==> src/rtl/seq_serializer_pkg.sv <==
// Shared definitions for the parallel-to-serial front end of the sequence detector.
// Holds the serializer state encoding and the default word width.
package seq_serializer_pkg;

    localparam int DEFAULT_WIDTH = 8;

    typedef enum logic {
        ST_IDLE  = 1'b0,
        ST_SHIFT = 1'b1
    } state_e;

endpackage

==> src/rtl/seq_shift_reg.sv <==
// Loadable shift register whose output tap follows the configured bit order.
// A load takes priority over a shift in the same cycle.
module seq_shift_reg
    import seq_serializer_pkg::*;
#(
    parameter int WIDTH     = DEFAULT_WIDTH,
    parameter bit MSB_FIRST = 1'b1
) (
    input  logic             clk,
    input  logic             load,
    input  logic             shift,
    input  logic [WIDTH-1:0] load_data,
    output logic             out_bit
);

    logic [WIDTH-1:0] sr_q;
    logic [WIDTH-1:0] sr_d;

    always_comb begin
        sr_d = sr_q;
        if (load) begin
            sr_d = load_data;
        end else if (shift) begin
            sr_d = MSB_FIRST ? {sr_q[WIDTH-2:0], 1'b0} : {1'b0, sr_q[WIDTH-1:1]};
        end
    end

    always_ff @(posedge clk) begin
        sr_q <= sr_d;
    end

    assign out_bit = MSB_FIRST ? sr_q[WIDTH-1] : sr_q[0];

endmodule

==> src/rtl/seq_serializer.sv <==
// Parallel-to-serial converter feeding the sequence detector: one shift register plus a
// holding register so back-to-back words stream without gaps.
//
// state    | meaning
// ST_IDLE  | shift register empty, idle bit driven, ready for a word
// ST_SHIFT | shift register full, one payload bit per cycle
module seq_serializer
    import seq_serializer_pkg::*;
#(
    parameter int WIDTH     = DEFAULT_WIDTH,
    parameter bit MSB_FIRST = 1'b1,
    parameter bit IDLE_BIT  = 1'b0
) (
    input  logic             clk,
    input  logic             rst,
    input  logic [WIDTH-1:0] in_data,
    input  logic             in_valid,
    output logic             in_ready,
    output logic             data,
    output logic             data_valid,
    output logic             busy
);

    localparam int CW = $clog2(WIDTH);

    state_e           state_q, state_d;
    logic [CW-1:0]    cnt_q, cnt_d;
    logic [WIDTH-1:0] hr_q, hr_d;
    logic             hr_full_q, hr_full_d;

    logic             sr_load;
    logic             sr_shift;
    logic [WIDTH-1:0] sr_load_data;
    logic             sr_bit;
    logic             accept;
    logic             last_bit;

    seq_shift_reg #(
        .WIDTH     (WIDTH),
        .MSB_FIRST (MSB_FIRST)
    ) u_sr (
        .clk       (clk),
        .load      (sr_load),
        .shift     (sr_shift),
        .load_data (sr_load_data),
        .out_bit   (sr_bit)
    );

    always_ff @(posedge clk) begin
        if (rst) begin
            state_q   <= ST_IDLE;
            cnt_q     <= '0;
            hr_full_q <= 1'b0;
        end else begin
            state_q   <= state_d;
            cnt_q     <= cnt_d;
            hr_full_q <= hr_full_d;
            hr_q      <= hr_d;
        end
    end

    assign accept   = in_valid && in_ready;
    assign last_bit = (state_q == ST_SHIFT) && (cnt_q == CW'(WIDTH - 1));

    always_comb begin
        state_d      = state_q;
        cnt_d        = cnt_q;
        hr_d         = hr_q;
        hr_full_d    = hr_full_q;
        sr_load      = 1'b0;
        sr_shift     = 1'b0;
        sr_load_data = in_data;
        unique case (state_q)
            ST_IDLE: begin
                if (accept) begin
                    sr_load = 1'b1;
                    cnt_d   = '0;
                    state_d = ST_SHIFT;
                end
            end
            ST_SHIFT: begin
                sr_shift = 1'b1;
                cnt_d    = cnt_q + CW'(1);
                if (last_bit) begin
                    cnt_d = '0;
                    // A waiting or arriving word reloads the register so the stream stays gapless.
                    if (hr_full_q) begin
                        sr_load      = 1'b1;
                        sr_load_data = hr_q;
                        hr_full_d    = 1'b0;
                    end else if (accept) begin
                        sr_load = 1'b1;
                    end else begin
                        state_d = ST_IDLE;
                    end
                end else if (accept) begin
                    hr_d      = in_data;
                    hr_full_d = 1'b1;
                end
            end
            default: state_d = ST_IDLE;
        endcase
    end

    always_comb begin
        in_ready   = !rst && ((state_q == ST_IDLE) || !hr_full_q);
        data       = IDLE_BIT;
        data_valid = 1'b0;
        if (state_q == ST_SHIFT) begin
            data       = sr_bit;
            data_valid = 1'b1;
        end
        busy = (state_q == ST_SHIFT) || hr_full_q;
    end

endmodule

==> config.mk <==
export PLATFORM = ihp-sg13g2
export DESIGN_NAME = seq_serializer
export DESIGN_NICKNAME = d
export VERILOG_FILES = /design/src/rtl/seq_serializer_pkg.sv /design/src/rtl/seq_shift_reg.sv /design/src/rtl/seq_serializer.sv
export SDC_FILE = /design/constraint.sdc
export NUM_CORES = 1
export LEC_CHECK = 0
export CELL_PAD_IN_SITES_DETAIL_PLACEMENT = 2
export CELL_PAD_IN_SITES_GLOBAL_PLACEMENT = 2
export CORE_MARGIN = 20
export CORE_UTILIZATION = 46
export CTS_BUF_LIST = sg13g2_buf_4
export CTS_CLUSTER_SIZE = 5
export DETAILED_ROUTE_END_ITERATION = 8
export DONT_BUFFER_PORTS = 1
export GPL_TIMING_DRIVEN = 0
export PLACE_DENSITY_LB_ADDON = 0.3
export SLEW_MARGIN = 10
export SYNTH_ARGS = -nofsm -noshare
export SYNTH_HDL_FRONTEND = slang
export SYNTH_SLANG_ARGS = --single-unit
==> constraint.sdc <==
create_clock -name clk -period 2.1 [get_ports clk]
set_clock_uncertainty 0.1 [all_clocks]
set_input_delay 0.21 -clock clk [delete_from_list [all_inputs] [get_ports clk]]
set_output_delay 0.21 -clock clk [all_outputs]
set_load 0.01 [all_outputs]
==> out/metrics.cfg <==
[clocking]
path_clk_slew_ns = 0.05
root_buffer = buf_4
cts_tree = done
htree_levels = 2
cts-buffers-inserted = 5
clk_path_buf_depth = 2
cts_resized = 0
clkSinkCount = 21
clock_latency_ns = 0.19

[sta]
hold_violations = 0
holdWs_ns = 0.0410
rsz0062_at_grt = false
min_period_ns = 1.47
slew-limit-headroom = 0.872
fmax_mhz = 681
drv_fanout = 0
setup_tns_ns = 0
timing.final.crit_share = 0.699
tightest_slew_ns = 0.321
setup_viol = 0
maxSlewViolCount = 0

[floorplanning]
die_y_um = 105
die_w_um = 105
initial_utilization = 0.502
floorplan.rows = 16
die_area_mm2 = 0.0111
core_mm2 = 0.00392
tap_cells = 0
ios = 15

[critical_path]
critPathRequiredTime_ns = 2.08
worst_setup_path_start_kind = flop
worstReg2RegStart = cnt_q[0]$_SDFFE_PP0P_
r2r-end = u_sr.sr_q[6]$_DFFE_PP_
crit_path_max_fanout = 8
reg2reg_slack_ns = 0.63
cp-end-kind = flop
crit_type = flop to flop
worstRegToRegCells = 6
cp.arrival_ns = 1.44

[pwr]
power_leakage_uw = 0.110
p_sw_frac = 0.188
pwr-share-clk = 0.201
p_seq_frac = 0.701
p_sw_uw = 179
vdd_ir_drop_max_uv = 3090
internal-power_uw = 772
comb_power_share = 0.098
powerDensity_mw_per_mm2 = 423

[finish]
ff_latch_area_mm2 = 0.00103
fillers = 243
final_core_util = 0.574
drive_above_1_share = 0.0476
final_cells = 147
fin_nets = 157
final_area_mm2 = 0.00225
multi_input_area_um2 = 856
areaGrowthSynthToFinish_pct = 14.2
n_antenna_cell = 0

[place]
dpl.hpwl_um = 3140
gp_congestion = 0.482
place_area_mm2 = 0.00214
dp_cells = 138
port_buffers = 0

[min_path]
hp-start = in_data[6]
hold_end = hr_q[6]$_DFFE_PP_
whs_path_depth = 1
hold_class = primary input to flop

[status]
status = finished clean

[drt]
final_antenna_net_count = 0
route.detailed.drc = 0
route.vias.total = 914
drt_wl_total_um = 4080
wl_metal2_um = 2360
drt_iter0_markers = 46
first_pass_iters = 4
avgRoutedWirePerCell_um = 27.7
dr_wl_metal3_um = 1680
wl_metal4_um = 37
vias_per_cell = 6.22

[grt]
grt_pass1_vias = 967
grt_start_max_net_pins = 9
overflow = 0
antenna_found_initial = 0
grt_usage = 0.0568
grt_pass1_wl_um = 6590

[synthesis]
synth-seq-area-share = 0.523
syn_inst = 114
syn-cell-area_mm2 = 0.00197
avgSynthCellArea_um2 = 17.3
ys_warn_count = 1
yosysUniqueCellTypes = 21
ys_ff_latch = 21

[flow_run]
maxCapViolations = 0

worst max-delay path, cell delays in order, from the launching register on:
cell	delay (ns)
dfrbpq_1	0.28
nand3_1	0.17
a22oi_1	0.27
buf_8	0.14
buf_1	0.16
and3_1	0.16
o21ai_1	0.07
through the flow:
step	setup slack [ns]	total power (µW)
after floorplan	1.02	732
after global placement	0.870	751
after detailed placement	0.641	764
after CTS	0.630	954
after global routing	0.519	988
final	0.632	951
cells in the mapped netlist:
cell,count,share of area
o21ai_1,23,0.11
dfrbpq_1,21,0.52
nand2_1,11,0.041
mux2_1,9,0.083
a21oi_1,8,0.037
nand3_1,8,0.037
and3_1,7,0.045
buf_1,5,0.018
nor2_1,5,0.018
inv_1,3,0.0083
nand4_1,3,0.017
and2_1,2,0.0092
a21o_1,1,0.0065
a22oi_1,1,0.0055
and4_1,1,0.0074
buf_8,1,0.012
nand2b_2,1,0.0074
nand3b_1,1,0.0065
nor2b_1,1,0.0046
nor3_1,1,0.0046
tiehi,1,0.0037
layer usage:
metal / track usage / part of all wire
Metal2: 0.158 / 0.58
Metal3: 0.0800 / 0.41
Metal4: 0 / 0.0091
Metal5: 0 / 0
placed cells by master (no fill, tap or decap), drive strengths merged:
| master | instances |
|---|---|
| dlygate4sd3 | 1 |
| o21ai | 23 |
| dfrbpq | 21 |
| nand4 | 3 |
| and2 | 2 |
| nor2 | 5 |
| nand3b | 1 |
| and4 | 1 |
| nor2b | 1 |
| a21o | 1 |
| a21oi | 8 |
| nand3 | 8 |
| buf | 15 |
| nand2 | 11 |
| mux2 | 9 |
| inv | 6 |
| nor3 | 1 |
| tiehi | 21 |
| a22oi | 1 |
| and3 | 7 |
| nand2b | 1 |
power groups by stage:
| stage | Combinational, µW | Clock [µW] | Sequential (µW) |
|---|---|---|---|
| floorplan | 70.5 | 0 | 662 |
| global placement | 81.3 | 0 | 670 |
| detailed placement | 90.1 | 0 | 674 |
| CTS | 93.1 | 194 | 668 |
| global route | 105 | 210 | 673 |
| finish | 93.1 | 191 | 667 |
state kept, by name, summed over array words and instances (netlist names):
signal and cells:
hr_full_q 1, state_q 1, u_sr.sr_q 8, hr_q 8, cnt_q 3
what timing repair did:
item                       4_1_cts  5_1_grt
hold endpoints to repair         5        0
hold buffers                     1        0
setup buffers                    0        0
setup endpoints to repair        0        0
worst max-delay path by stage:
stage                               start                endpoint  slack [ns]  depth (start not counted)
CTS                 cnt_q[0]$_SDFFE_PP0P_  u_sr.sr_q[6]$_DFFE_PP_        0.63                          6
finish              cnt_q[0]$_SDFFE_PP0P_  u_sr.sr_q[6]$_DFFE_PP_        0.63                          6
floorplan           cnt_q[0]$_SDFFE_PP0P_  u_sr.sr_q[5]$_DFFE_PP_        1.02                          5
global placement    cnt_q[0]$_SDFFE_PP0P_  u_sr.sr_q[6]$_DFFE_PP_        0.87                          5
global route        cnt_q[0]$_SDFFE_PP0P_  u_sr.sr_q[6]$_DFFE_PP_        0.52                          6
detailed placement  cnt_q[0]$_SDFFE_PP0P_  u_sr.sr_q[6]$_DFFE_PP_        0.64                          6
kinds of logic after synthesis:
family / synth area share
buf+inv: 0.0387
other cells: 0.00369
compound gates: 0.155
mux: 0.0830
flops: 0.523
simple gates: 0.197
cell type report:
cell class | instances | share of cell area
timing repair buffer | 5 | 0.0202
tie | 21 | 0.0678
clock buffer | 5 | 0.0323
multi-input combinational | 83 | 0.381
inverter | 3 | 0.00726
buffer | 6 | 0.0266
sequential | 21 | 0.458
clock inverter | 3 | 0.00726
No activity file was read; power rests on OpenSTA's default activity.
